**config.mk**
```make
export PLATFORM = ihp-sg13g2
export DESIGN_NAME = turn_signal_ctrl
export DESIGN_NICKNAME = d
export VERILOG_FILES = /design/src/rtl/turn_signal_ctrl.sv
export SDC_FILE = /design/constraint.sdc
export NUM_CORES = 1
export LEC_CHECK = 0
export BUFFER_PORTS_ARGS = -buffer_cell sg13g2_buf_2
export CORE_AREA = 18 18 81 84
export DETAILED_ROUTE_END_ITERATION = 16
export DIE_AREA = 0 0 99 102
export PLACE_DENSITY = 0.54
export RECOVER_POWER = 25
export SYNTH_ARGS = -nofsm -noshare
export SYNTH_HDL_FRONTEND = slang
export SYNTH_SLANG_ARGS = --single-unit
```
**constraint.sdc**
```tcl
create_clock -name clk -period 1.8 [get_ports clk]
set_clock_uncertainty 0.2 [all_clocks]
set_input_delay 0.09 -clock clk [delete_from_list [all_inputs] [get_ports clk]]
set_output_delay 0.09 -clock clk [all_outputs]
set_load 0.05 [all_outputs]
```
**src/rtl/turn_signal_ctrl.sv**
```systemverilog
// turn_signal_ctrl: six-lamp rear turn-signal sequencer.
// Arbitrates left/right/hazard requests and steps a 1-2-3 lamp animation.
// Each step lasts TICK_DIV clock cycles, paced by an internal prescaler.
// Optional brake overlay is compiled in when TURN_SIGNAL_BRAKE_EN is defined.
// Without it, brake is ignored and no brake state is kept.
// Lamp vectors are {x3,x2,x1}, so bit 0 is the inner lamp.
module turn_signal_ctrl #(
  parameter int TICK_DIV = 4
) (
  input  logic clk,
  input  logic reset,
  input  logic left,
  input  logic right,
  input  logic hazard,
  input  logic brake,
  output logic L1,
  output logic L2,
  output logic L3,
  output logic R1,
  output logic R2,
  output logic R3,
  output logic busy
);

  localparam int CNT_W = (TICK_DIV > 1) ? $clog2(TICK_DIV) : 1;
  localparam logic [CNT_W-1:0] CNT_LAST = CNT_W'(TICK_DIV - 1);

  typedef enum logic [2:0] {
    S_IDLE  = 3'd0,
    S_STEP1 = 3'd1,
    S_STEP2 = 3'd2,
    S_STEP3 = 3'd3,
    S_GAP   = 3'd4
  } state_t;

  typedef enum logic [1:0] {
    MODE_LEFT  = 2'd0,
    MODE_RIGHT = 2'd1,
    MODE_BOTH  = 2'd2
  } mode_t;

  state_t           r_state;
  mode_t            r_mode;
  logic [CNT_W-1:0] r_cnt;
  logic [2:0]       r_l;
  logic [2:0]       r_r;
  logic             r_busy;

  state_t           w_state_nxt;
  mode_t            w_mode_nxt;
  mode_t            w_arb_mode;
  logic [CNT_W-1:0] w_cnt_nxt;
  logic [2:0]       w_pat;
  logic [2:0]       w_l_nxt;
  logic [2:0]       w_r_nxt;
  logic             w_req;
  logic             w_tick;
  logic             w_state_ok;

`ifndef TURN_SIGNAL_BRAKE_EN
  // Brake port stays on the interface but has no function in this build.
  logic w_unused_brake;
  assign w_unused_brake = brake;
`endif

  // Animation pattern shown on an animated side for a given state.
  function automatic logic [2:0] step_pat(input state_t s);
    case (s)
      S_STEP1: step_pat = 3'b001;
      S_STEP2: step_pat = 3'b011;
      S_STEP3: step_pat = 3'b111;
      default: step_pat = 3'b000;
    endcase
  endfunction

  assign w_req  = hazard | left | right;
  assign w_tick = (r_cnt == CNT_LAST);

  // Arbitration, next state, prescaler and next lamp image.
  always_comb begin
    w_arb_mode  = MODE_RIGHT;
    if (hazard || (left && right)) w_arb_mode = MODE_BOTH;
    else if (left)                 w_arb_mode = MODE_LEFT;

    w_state_nxt = r_state;
    w_mode_nxt  = r_mode;
    w_state_ok  = 1'b1;
    case (r_state)
      S_IDLE: begin
        if (w_req) begin
          w_state_nxt = S_STEP1;
          w_mode_nxt  = w_arb_mode;
        end
      end
      S_STEP1: if (w_tick) w_state_nxt = S_STEP2;
      S_STEP2: if (w_tick) w_state_nxt = S_STEP3;
      S_STEP3: if (w_tick) w_state_nxt = S_GAP;
      S_GAP: begin
        if (w_tick) begin
          if (w_req) begin
            w_state_nxt = S_STEP1;
            w_mode_nxt  = w_arb_mode;
          end else begin
            w_state_nxt = S_IDLE;
          end
        end
      end
      default: begin
        w_state_nxt = S_IDLE;
        w_state_ok  = 1'b0;
      end
    endcase

    // Every state change, and all of IDLE, restarts the prescaler.
    if ((w_state_nxt != r_state) || (w_state_nxt == S_IDLE)) w_cnt_nxt = '0;
    else                                                       w_cnt_nxt = CNT_W'(r_cnt + 1'b1);

    w_pat   = step_pat(w_state_nxt);
    w_l_nxt = 3'b000;
    w_r_nxt = 3'b000;
    case (w_mode_nxt)
      MODE_LEFT:  w_l_nxt = w_pat;
      MODE_RIGHT: w_r_nxt = w_pat;
      MODE_BOTH: begin
        w_l_nxt = w_pat;
        w_r_nxt = w_pat;
      end
      default: ;
    endcase

`ifdef TURN_SIGNAL_BRAKE_EN
    // Brake lights every non-animated side; in IDLE that is both sides.
    if (brake) begin
      if (w_state_nxt == S_IDLE) begin
        w_l_nxt = 3'b111;
        w_r_nxt = 3'b111;
      end else if (w_mode_nxt == MODE_LEFT) begin
        w_r_nxt = 3'b111;
      end else if (w_mode_nxt == MODE_RIGHT) begin
        w_l_nxt = 3'b111;
      end
    end
`endif

    // Recovery from an illegal encoding shows dark lamps.
    if (!w_state_ok) begin
      w_l_nxt = 3'b000;
      w_r_nxt = 3'b000;
    end
  end

  // Sequencer state, mode, prescaler and registered lamp/busy outputs.
  always_ff @(posedge clk or posedge reset) begin
    if (reset) begin
      r_state <= S_IDLE;
      r_mode  <= MODE_LEFT;
      r_cnt   <= '0;
      r_l     <= 3'b000;
      r_r     <= 3'b000;
      r_busy  <= 1'b0;
    end else begin
      r_state <= w_state_nxt;
      r_mode  <= w_mode_nxt;
      r_cnt   <= w_cnt_nxt;
      r_l     <= w_l_nxt;
      r_r     <= w_r_nxt;
      r_busy  <= (w_state_nxt != S_IDLE);
    end
  end

  assign L1   = r_l[0];
  assign L2   = r_l[1];
  assign L3   = r_l[2];
  assign R1   = r_r[0];
  assign R2   = r_r[1];
  assign R3   = r_r[2];
  assign busy = r_busy;

endmodule
```
==> results of run 1 <==
==> layer usage <==
layer | share of wire, % | vias to the layer above | wire length (um) | track usage, %
Metal1 | - | 260 | - | -
Metal2 | 60 | 230 | 1100 | 7.66
Metal3 | 40 | 6 | 726 | 3.86
Metal4 | 0.65 | 0 | 12 | 0
Metal5 | 0 | - | 0 | 0
==> flip-flops by register name (all words and copies together), names as in the netlist <==
| signal | flops |
|---|---|
| r_cnt | 2 |
| busy | 1 |
| r_state | 3 |
| r_r | 3 |
| r_l | 3 |
| r_mode | 2 |
==> cells in the final DEF (no fill, tap or decap), drive strengths merged <==
master | netlist | routed
and2 | 3 | 3
o21ai | 7 | 7
or2 | 1 | 1
inv | 4 | 4
nor3 | 1 | 1
a21o | 3 | 3
a22oi | 2 | 2
nand3 | 2 | 2
nand2 | 4 | 4
a21oi | 9 | 9
xnor2 | 3 | 3
dlygate4sd3 | 0 | 3
nor2b | 1 | 1
buf | 0 | 15
dfrbpq | 14 | 14
nand3b | 1 | 1
nand2b | 2 | 2
xor2 | 1 | 1
nor2 | 4 | 4
==> cell type report <==
type | instances | area, um^2 | share of cell area (%)
inverter | 4 | 21.8 | 1.63
clock buffer | 3 | 27.2 | 2.04
sequential | 14 | 686 | 51.4
timing repair buffer | 15 | 156 | 11.7
multi-input combinational | 44 | 445 | 33.3
==> path summary, 6_finish.rpt <==
path                                startpoint                  end  slack, ns
setup / recovery                         right  r_mode[1]$_DFF_PP0_       0.58
hold / removal                            left  r_mode[1]$_DFF_PP0_       0.01
setup reg to reg            r_cnt[0]$_DFF_PP0_     r_l[1]$_DFF_PP0_       0.70
hold reg to reg            r_mode[1]$_DFF_PP0_  r_mode[1]$_DFF_PP0_       0.12
max in group asynchronous                reset     r_l[2]$_DFF_PP0_       1.05
min in group asynchronous                reset       busy$_DFF_PP0_       0.07
==> worst max-delay path: stages <==
cell and delay (ns):
sg13g2_dlygate4sd3_1 0.34, sg13g2_buf_2 0.09, sg13g2_a21oi_1 0.07, sg13g2_dlygate4sd3_1 0.39, sg13g2_o21ai_1 0.08
==> synthesized netlist by cell type <==
cell type	n	area, um^2
sg13g2_nand2b_2	1	14.5
sg13g2_nor2b_1	1	9.07
sg13g2_nor3_1	1	9.07
sg13g2_nand2b_1	1	9.07
sg13g2_nand2_2	1	10.9
sg13g2_nand3_1	2	18.1
sg13g2_or2_1	1	9.07
sg13g2_nor2_1	3	21.8
sg13g2_inv_1	4	21.8
sg13g2_a22oi_1	2	21.7
sg13g2_o21ai_1	7	63.5
sg13g2_a21oi_1	8	72.6
sg13g2_nor2_2	1	10.9
sg13g2_a21o_1	2	25.4
sg13g2_nand2_1	3	21.8
sg13g2_nand3b_1	1	12.7
sg13g2_a21oi_2	1	14.5
sg13g2_xor2_1	1	14.5
sg13g2_and2_1	3	27.2
sg13g2_xnor2_1	3	43.5
sg13g2_dfrbpq_1	14	686
sg13g2_a21o_2	1	14.5
==> power by group through the flow <==
stage | Sequential [mW] | Clock, mW | Combinational [mW]
after floorplan | 0.752 | 0 | 0.227
after global placement | 0.676 | 0 | 0.405
after detailed placement | 0.677 | 0 | 0.410
after CTS | 0.667 | 0.0969 | 0.418
after global routing | 0.676 | 0.110 | 0.457
final | 0.666 | 0.0935 | 0.414
==> cells by family after synthesis <==
logic type,count (synthesis),synth area share [%]
AOI/OAI and AO/OA,21,18.4
buffers and inverters,4,1.89
and+or+nand+nor,19,15.1
xor gates and xnor gates,4,5.04
DFF,14,59.5
==> impl_results.rst, run 1 <==
.. list-table::
   :header-rows: 1

   * - Metric
     - Value
   * - Ratio of cells with drive above 1 in the final layout
     - 23.8%
   * - Total power after layout
     - 1.17 mW
   * - Final hold violation count
     - 0
   * - Number of distinct library cell variants in the gate-level netlist after synthesis
     - 22
   * - Utilization of the core after routing
     - 33.3%
   * - Worst-path maximum fanout
     - 5
   * - Total congestion overflow after global routing
     - 0
   * - VDD IR-drop max
     - 3120 uV
   * - Total core area
     - 0.00401 mm^2
   * - Cell-internal power
     - 800 uW
   * - Count of H-tree levels built during CTS
     - 1
   * - Resized cells post-CTS
     - 0
   * - Worst-case clock buffer depth
     - 2
   * - Register clock-pin slew on the reported worst setup and hold paths
     - 0.07 ns
   * - Worst setup slack after placement
     - 0.716 ns
   * - Total of buffers placed on input and output ports
     - 11
   * - Max-fanout violation count
     - 0
   * - Cell count after synthesis
     - 62
   * - Final total negative setup slack
     - 0 ns
   * - Sw Ratio
     - 31.9%
   * - Vertical die dimension
     - 102 um
   * - Number of max-cap violations
     - 0
   * - Post-placement cell count
     - 74
   * - Worst hold stages
     - 4
   * - Post-synthesis cell area
     - 0.00115 mm^2
   * - GRT Overall Usage
     - 2.78%
   * - Count of hold-fix buffers inserted at cts
     - 3
   * - Comb power frac
     - 35.2%
   * - Per-cell routed wire length
     - 22.9 um
   * - Std-Cell Rows
     - 17
   * - Final HPWL from detailed placement
     - 1.40 mm
   * - Max_slew headroom
     - 91.8%
   * - Maximum number of pins on one net before global-route repair
     - 9
   * - Clock tree from TritonCTS
     - built
   * - Area overhead of the layout relative to synthesis
     - 15.9%
   * - Timing-limited maximum frequency
     - 821 MHz
   * - Length in cells of the worst reg-to-reg path
     - 4
   * - Crit path DAT
     - 1.07 ns
   * - Iteration count of the initial detailed-routing pass
     - 4
   * - Fin Hold WS
     - 0.00967 ns
   * - Fillers
     - 266
   * - Clock insertion delay at the later pin of the skew report
     - 0.17 ns
   * - Final weighted congestion in routability-driven placement
     - 0.436
   * - Dpl cell area
     - 0.00126 mm^2
   * - Final critical delay including setup and external delays
     - 1.22 ns
   * - Tap cells
     - 0
   * - Worst Setup Slack, final
     - 0.581 ns
   * - Status
     - complete, no violations
   * - HP Class
     - in -> reg
   * - Crit path launch type
     - primary input
   * - Sequential element share of the synthesized area
     - 59.5%
   * - Final setup vio count
     - 0
   * - Sequential fraction of design power
     - 56.8%
   * - Die outline area
     - 0.0101 mm^2
   * - Number of vias after detailed routing
     - 496
   * - Mean area per synthesized cell
     - 18.6 um^2
   * - Antenna-violating nets left
     - 0
   * - Wire length of the first global-routing pass
     - 3.05 mm
   * - Setup repair after global routing missed its margin
     - false
   * - Effective utilization at floorplan
     - 28.7%
   * - Part of the cycle the worst path needs
     - 67.7%
   * - Req. time, crit path
     - 1.65 ns
   * - Number of post-CTS setup repair buffers
     - 0
   * - Register bit total from synthesis
     - 14
   * - Transition time at the pin with the least slew margin
     - 0.207 ns
   * - Sort of element at the end of the critical path
     - flip-flop
   * - Post-route insts no fill
     - 80
   * - Top Ports
     - 13
   * - Number of global-route vias before repair
     - 501
   * - Initial antenna violation count
     - 0
   * - CTS Sinks
     - 14
   * - Power per Cell Area
     - 879 mW/mm^2
   * - Number of buffers created by CTS
     - 3
   * - Total count of max-transition violations in the final report
     - 0
   * - Final routed DRC violation total
     - 0
   * - Switching pwr
     - 374 uW
   * - Post-layout instance area
     - 0.00134 mm^2
   * - 1st-iter DRT viols
     - 32
   * - DRT Wirelength
     - 1.83 mm
   * - Clock Root Buffer
     - sg13g2_buf_2
   * - Synth Warn #
     - 1
   * - Critical path class
     - in -> reg
   * - Ant diodes
     - 0
   * - Leakage power figure
     - 173 nW
   * - Vias per Instance
     - 6.20
   * - Total number of nets in the final design
     - 88
   * - Relative contribution of the clock network to total power
     - 8.0%
   * - Die width
     - 99 um
   * - Net Count, Synth
     - 68
No activity file was read; power rests on OpenSTA's default activity.
==> inputs of run 2 (changes only) <==
- PLACE_DENSITY: 0.54 -> 0.56
- clock period: 1.8 -> 1.01 ns (I/O delays scaled with it)
==> impl_results.rst, run 2 (synthesis gave the netlist of run 1 again) <==
.. list-table::
   :header-rows: 1

   * - Metric
     - Value
   * - Status
     - complete, no violations
   * - Clock Root Buffer
     - sg13g2_buf_2
   * - Max-fanout violation count
     - 0 (unchanged)
   * - Area overhead of the layout relative to synthesis
     - 28.2%
   * - Die outline area
     - 0.0101 mm^2 (unchanged)
   * - Wire length of the first global-routing pass
     - 3.15 mm (+3.5%)
   * - DRT Wirelength
     - 1.95 mm (+6.2%)
   * - Crit path DAT
     - 0.86 ns (-0.21 ns)
   * - Worst-path maximum fanout
     - 6 (+1)
   * - Number of buffers created by CTS
     - 3 (unchanged)
   * - Part of the cycle the worst path needs
     - 99.9%
   * - Critical path class
     - reg -> reg
   * - Total core area
     - 0.00401 mm^2 (unchanged)
   * - Hold path start
     - hazard
   * - Final weighted congestion in routability-driven placement
     - 0.436 (unchanged)
   * - Peak per-stage delay on the critical path
     - 0.23 ns (-0.16 ns)
   * - Die width
     - 99 um (unchanged)
   * - Initial antenna violation count
     - 0 (unchanged)
   * - Vias per Instance
     - 5.65 (-8.9%)
   * - Worst setup slack after placement
     - 0.0162 ns (-0.700 ns)
   * - Setup repair after global routing missed its margin
     - true
   * - HP Class
     - in -> reg
   * - Final setup vio count
     - 0 (unchanged)
   * - Total count of max-transition violations in the final report
     - 0 (unchanged)
   * - Total congestion overflow after global routing
     - 0 (unchanged)
   * - Maximum number of pins on one net before global-route repair
     - 9 (unchanged)
   * - WP buf/inv
     - 0 (-3)
   * - Final critical delay including setup and external delays
     - 1.01 ns
   * - Worst reg2reg startpoint
     - r_state[0]$_DFF_PP0_
   * - Power per Cell Area
     - 1480 mW/mm^2 (+68%)
   * - Max_slew headroom
     - 91.7% (about the same)
   * - Number of global-route vias before repair
     - 537 (+7.2%)
   * - Final HPWL from detailed placement
     - 1.37 mm (-1.6%)
   * - Clock tree from TritonCTS
     - built
   * - Dpl cell area
     - 0.00132 mm^2 (+4.8%)
   * - Timing-limited maximum frequency
     - 991 MHz
   * - Worst path cell trace
     - or2_1 > a21oi_2 > a21o_1 > a21oi_1
   * - Transition time at the pin with the least slew margin
     - 0.208 ns (+0.000706 ns)
   * - CTS Sinks
     - 14 (unchanged)
   * - Per-cell routed wire length
     - 20.9 um (-8.6%)
   * - Slowest stage cell, crit path
     - sg13g2_dfrbpq_2
   * - Leakage power figure
     - 165 nW (-4.5%)
   * - Total power after layout
     - 2.19 mW (+86%)
   * - Req. time, crit path
     - 0.86 ns (-0.79 ns)
   * - VDD IR-drop max
     - 8870 uV (+180%)
   * - Vertical die dimension
     - 102 um (unchanged)
   * - GRT Overall Usage
     - 2.93% (+0.15 points)
   * - Tap cells
     - 0 (unchanged)
   * - Std-Cell Rows
     - 17 (unchanged)
   * - Largest registers
     - r_l x3, r_r x3, r_state x3
   * - Final hold violation count
     - 0 (unchanged)
   * - Sort of element at the end of the critical path
     - flip-flop
   * - Worst Setup Slack, final
     - 0.00106 ns (-0.580 ns)
   * - Number of max-cap violations
     - 0 (unchanged)
   * - Most common cell after layout, fill and taps aside
     - sg13g2_buf_2
   * - Total number of nets in the final design
     - 101 (+15%)
   * - Timing startpoint of the critical path
     - r_state[0]$_DFF_PP0_
   * - Antenna-violating nets left
     - 0 (unchanged)
   * - Count of H-tree levels built during CTS
     - 1 (unchanged)
   * - Ant diodes
     - 0 (unchanged)
   * - 1st-iter DRT viols
     - 29 (-9.4%)
   * - Crit path launch type
     - flip-flop
   * - Register clock-pin slew on the reported worst setup and hold paths
     - 0.08 ns (about the same)
   * - Total of buffers placed on input and output ports
     - 11 (unchanged)
   * - Post-layout instance area
     - 0.00148 mm^2 (+11%)
   * - Effective utilization at floorplan
     - 28.7% (unchanged)
   * - Number of vias after detailed routing
     - 525 (+5.8%)
   * - Final routed DRC violation total
     - 0 (unchanged)
   * - Ratio of cells with drive above 1 in the final layout
     - 28.0% (+4.2 points)
   * - Clock insertion delay at the later pin of the skew report
     - 0.17 ns (about the same)
   * - Most used cells in the layout excluding fill and tap cells
     - sg13g2_buf_2 (14), sg13g2_buf_1 (11), sg13g2_dfrbpq_1 (10), sg13g2_o21ai_1 (7), sg13g2_a21oi_1 (7)
   * - Top Ports
     - 13 (unchanged)
   * - Worst-case clock buffer depth
     - 2 (unchanged)
   * - Family with the most delay on the worst path
     - compound AO/OA/AOI/OAI gates
   * - Post-placement cell count
     - 82 (+11%)
   * - Post-route insts no fill
     - 93 (+16%)
   * - Iteration count of the initial detailed-routing pass
     - 4 (unchanged)
run 2: cell types whose count changed in the layout (fill, tap and decap cells not counted):
cell,previous run,this run
sg13g2_buf_1,1,11
sg13g2_dfrbpq_1,14,10
sg13g2_dfrbpq_2,0,4
sg13g2_dlygate4sd3_1,3,6
sg13g2_a21oi_1,8,7
sg13g2_a21oi_2,1,2
sg13g2_nand2_1,3,2
sg13g2_nand2_2,1,2
sg13g2_nor2_1,3,2
sg13g2_nor2_2,1,2
run 2: tightest hold or removal path: stages:
cell and delay [ns]:
sg13g2_buf_2 0.07, sg13g2_o21ai_1 0.12, sg13g2_a21oi_2 0.08
run 2: path summary, 6_finish.rpt:
check	to	slack [ns]	cells past startpoint
max	r_r[0]$_DFF_PP0_	0.001	4
min	r_r[2]$_DFF_PP0_	0.01	3
max reg2reg	r_r[0]$_DFF_PP0_	0.001	4
min reg2reg	r_mode[1]$_DFF_PP0_	0.12	2
max in group asynchronous	r_l[1]$_DFF_PP0_	0.47	3
min in group asynchronous	r_state[1]$_DFF_PP0_	0.08	3
run 2: what timing repair did:
item                                   4_1_cts  5_1_grt
pin swaps                                    1        5
hold buffers                                 5        1
endpoints found under the hold margin        9        1
gates resized for setup                      3        4
setup endpoints to repair                    5       12
setup buffers                                1        1
run 2: power by group:
part | total [mW] | switching [mW] | internal, mW
Combinational | 0.836 | 0.497 | 0.339
Clock | 0.162 | 0.102 | 0.0598
Sequential | 1.19 | 0.0953 | 1.09
run 2: final cells by class:
type	instances	area, um^2
clock buffers	3	27.2
fillers	263	2530
inverters	4	21.8
multi-input cells	44	457
flip-flops and latches	14	693
repair buffers	28	278
run 2: layer usage:
metal	track usage [%]	routed length, um
Metal5	0	0
Metal4	0	7
Metal3	4.76	829
Metal2	7.19	1110
run 2: metrics by stage:
step	hold WS (ns)	util [%]	setup TNS, ns
after global placement	0.0757	32.9	0
final	0.0107	36.8	0
after global routing	0.0160	36.8	-0.356
after CTS	0.00233	35.9	0
after detailed placement	0.0669	32.9	0
after floorplan	-0.0307	-	0
==> inputs of run 3 (changes only) <==
==> constraint.sdc (replaced) <==
create_clock -name clk -period 1.01 [get_ports clk]
set_clock_uncertainty 0.2 [all_clocks]
set_input_delay 0.1515 -clock clk [delete_from_list [all_inputs] [get_ports clk]]
set_output_delay 0.1515 -clock clk [all_outputs]
set_load 0.05 [all_outputs]
==> impl_results.rst, run 3 (synthesis gave the netlist of run 1 again) <==
.. list-table::
   :header-rows: 1

   * - Metric
     - Value
   * - Status
     - finished, violations left
   * - Failing checks
     - setup timing
   * - Post-placement cell count
     - 82 (unchanged)
   * - Total count of max-transition violations in the final report
     - 0 (unchanged)
   * - Final hold violation count
     - 0 (unchanged)
   * - Timing startpoint of the critical path
     - r_state[0]$_DFF_PP0_
   * - Wire length of the first global-routing pass
     - 3.08 mm (-2.3%)
   * - Clock tree from TritonCTS
     - built
   * - Worst-path maximum fanout
     - 6 (unchanged)
   * - Setup repair after global routing missed its margin
     - true
   * - Post-route insts no fill
     - 94 (+1.1%)
   * - VDD IR-drop max
     - 8390 uV (-5.3%)
   * - Worst path cell trace
     - nand3_1 > buf_1 > o21ai_1 > nand2b_1
   * - CTS Sinks
     - 14 (unchanged)
   * - Number of max-cap violations
     - 0 (unchanged)
   * - Final critical delay including setup and external delays
     - 1.03 ns (+0.0181 ns)
   * - Antenna-violating nets left
     - 0 (unchanged)
   * - Largest registers
     - r_l x3, r_r x3, r_state x3
   * - Ratio of cells with drive above 1 in the final layout
     - 23.4% (-4.6 points)
   * - Max-fanout violation count
     - 0 (unchanged)
   * - Tap cells
     - 0 (unchanged)
   * - Transition time at the pin with the least slew margin
     - 0.220 ns (+0.0130 ns)
   * - Initial antenna violation count
     - 0 (unchanged)
   * - Reg2Reg Setup Slack
     - -0.02 ns (-0.02 ns)
   * - Effective utilization at floorplan
     - 28.7% (unchanged)
   * - Vertical die dimension
     - 102 um (unchanged)
   * - Number of buffers created by CTS
     - 3 (unchanged)
   * - Leakage power figure
     - 164 nW (-0.61%)
   * - Vias per Instance
     - 5.41 (-4.1%)
   * - DRT Wirelength
     - 1.84 mm (-5.5%)
   * - Maximum number of pins on one net before global-route repair
     - 9 (unchanged)
   * - Clock Root Buffer
     - sg13g2_buf_2
   * - GRT Overall Usage
     - 2.84% (-0.094 points)
   * - Max_slew headroom
     - 91.2% (-0.52 points)
   * - Worst reg2reg startpoint
     - r_state[0]$_DFF_PP0_
   * - Timing-limited maximum frequency
     - 974 MHz (-1.8%)
   * - Total number of nets in the final design
     - 102 (+0.99%)
   * - Area overhead of the layout relative to synthesis
     - 24.6%
   * - Most used cells in the layout excluding fill and tap cells
     - sg13g2_buf_1 (18), sg13g2_buf_2 (12), sg13g2_dfrbpq_1 (10), sg13g2_a21oi_1 (8), sg13g2_o21ai_1 (7)
   * - Count of H-tree levels built during CTS
     - 1 (unchanged)
   * - Die width
     - 99 um (unchanged)
   * - Critical path class
     - reg -> reg
   * - Total core area
     - 0.00401 mm^2 (unchanged)
   * - Final weighted congestion in routability-driven placement
     - 0.436 (unchanged)
   * - Per-cell routed wire length
     - 19.6 um (-6.5%)
   * - Fin Hold WS
     - 0.0372 ns (+0.0265 ns)
   * - Final routed DRC violation total
     - 0 (unchanged)
   * - Std-Cell Rows
     - 17 (unchanged)
   * - Worst Setup Slack, final
     - -0.0170 ns (-0.0181 ns)
   * - Ant diodes
     - 0 (unchanged)
   * - Slowest stage cell, crit path
     - sg13g2_dfrbpq_2
   * - HP Class
     - in -> reg
   * - Sort of element at the end of the critical path
     - flip-flop
   * - Fillers
     - 276 (+4.9%)
   * - Peak per-stage delay on the critical path
     - 0.23 ns (about the same)
   * - Total congestion overflow after global routing
     - 0 (unchanged)
   * - Total of buffers placed on input and output ports
     - 11 (unchanged)
   * - Most common cell after layout, fill and taps aside
     - sg13g2_buf_1
   * - Register clock-pin slew on the reported worst setup and hold paths
     - 0.08 ns (about the same)
   * - Top Ports
     - 13 (unchanged)
   * - Final setup vio count
     - 2 (+2)
   * - Part of the cycle the worst path needs
     - 102% (+1.8 points)
   * - Req. time, crit path
     - 0.87 ns (about the same)
   * - 1st-iter DRT viols
     - 32 (+10%)
   * - Iteration count of the initial detailed-routing pass
     - 4 (unchanged)
   * - Number of global-route vias before repair
     - 542 (+0.93%)
   * - Final HPWL from detailed placement
     - 1.39 mm (+0.94%)
   * - Crit path DAT
     - 0.88 ns (+0.02 ns)
   * - Hold path start
     - left
   * - Total power after layout
     - 2.16 mW (-1.2%)
   * - Utilization of the core after routing
     - 35.8% (-1.0 points)
   * - Power per Cell Area
     - 1500 mW/mm^2 (+1.7%)
   * - Worst-case clock buffer depth
     - 2 (unchanged)
   * - Die outline area
     - 0.0101 mm^2 (unchanged)
   * - Number of vias after detailed routing
     - 509 (-3.0%)
   * - Clock insertion delay at the later pin of the skew report
     - 0.17 ns (about the same)
   * - Crit path launch type
     - flip-flop
[run 3: worst max-delay path, delay by kind of cell, from the launching register on]
kind                   cells  cell delay (ns)
AND/OR/NAND/NOR            2             0.26
AO/OA/AOI/OAI              1             0.12
flip-flops                 1             0.23
buffers and inverters      1             0.11
[run 3: timing repair]
| action | in CTS | in global routing |
|---|---|---|
| hold buffers | 2 | 0 |
| pin swaps | 1 | 4 |
| gates resized for setup | 2 | 4 |
| endpoints found under the hold margin | 2 | 0 |
| setup buffers | 2 | 5 |
| endpoints found under the setup margin | 4 | 16 |
[run 3: per-stage QoR]
stage	setup WS, ns	instance area (um^2)	setup TNS [ns]
final	-0.0170	1440	-0.0195
after global routing	-0.0672	1440	-0.369
after CTS	0.00387	1400	0
after detailed placement	0.00430	1320	0
after global placement	-0.00160	1320	-0.00190
after floorplan	0.0803	1150	0
[run 3: power by group]
part,switching (mW),internal (mW)
combinational,0.488,0.328
clock,0.105,0.0599
sequential,0.0882,1.09
[run 3: cell type report]
type | instances | area [um^2] | area share [%]
clock buffer | 3 | 27.2 | 1.90
inverter | 4 | 21.8 | 1.52
multi-input combinational | 44 | 448 | 31.2
sequential | 14 | 693 | 48.3
timing repair buffer | 29 | 245 | 17.1
[run 3: path summary, 6_finish.rpt]
| check | endpoint | depth (start not counted) |
|---|---|---|
| max in group asynchronous | r_r[2]$_DFF_PP0_ | 4 |
| min in group asynchronous | busy$_DFF_PP0_ | 3 |
| min reg2reg | r_mode[1]$_DFF_PP0_ | 2 |
| max reg2reg | busy$_DFF_PP0_ | 4 |
| min | r_mode[1]$_DFF_PP0_ | 3 |
| max | busy$_DFF_PP0_ | 4 |
[run 3: per-layer routing]
metal	routed length [um]	GRT usage, %
Metal4	10	0
Metal2	1090	7.38
Metal5	0	0
Metal3	741	4.27
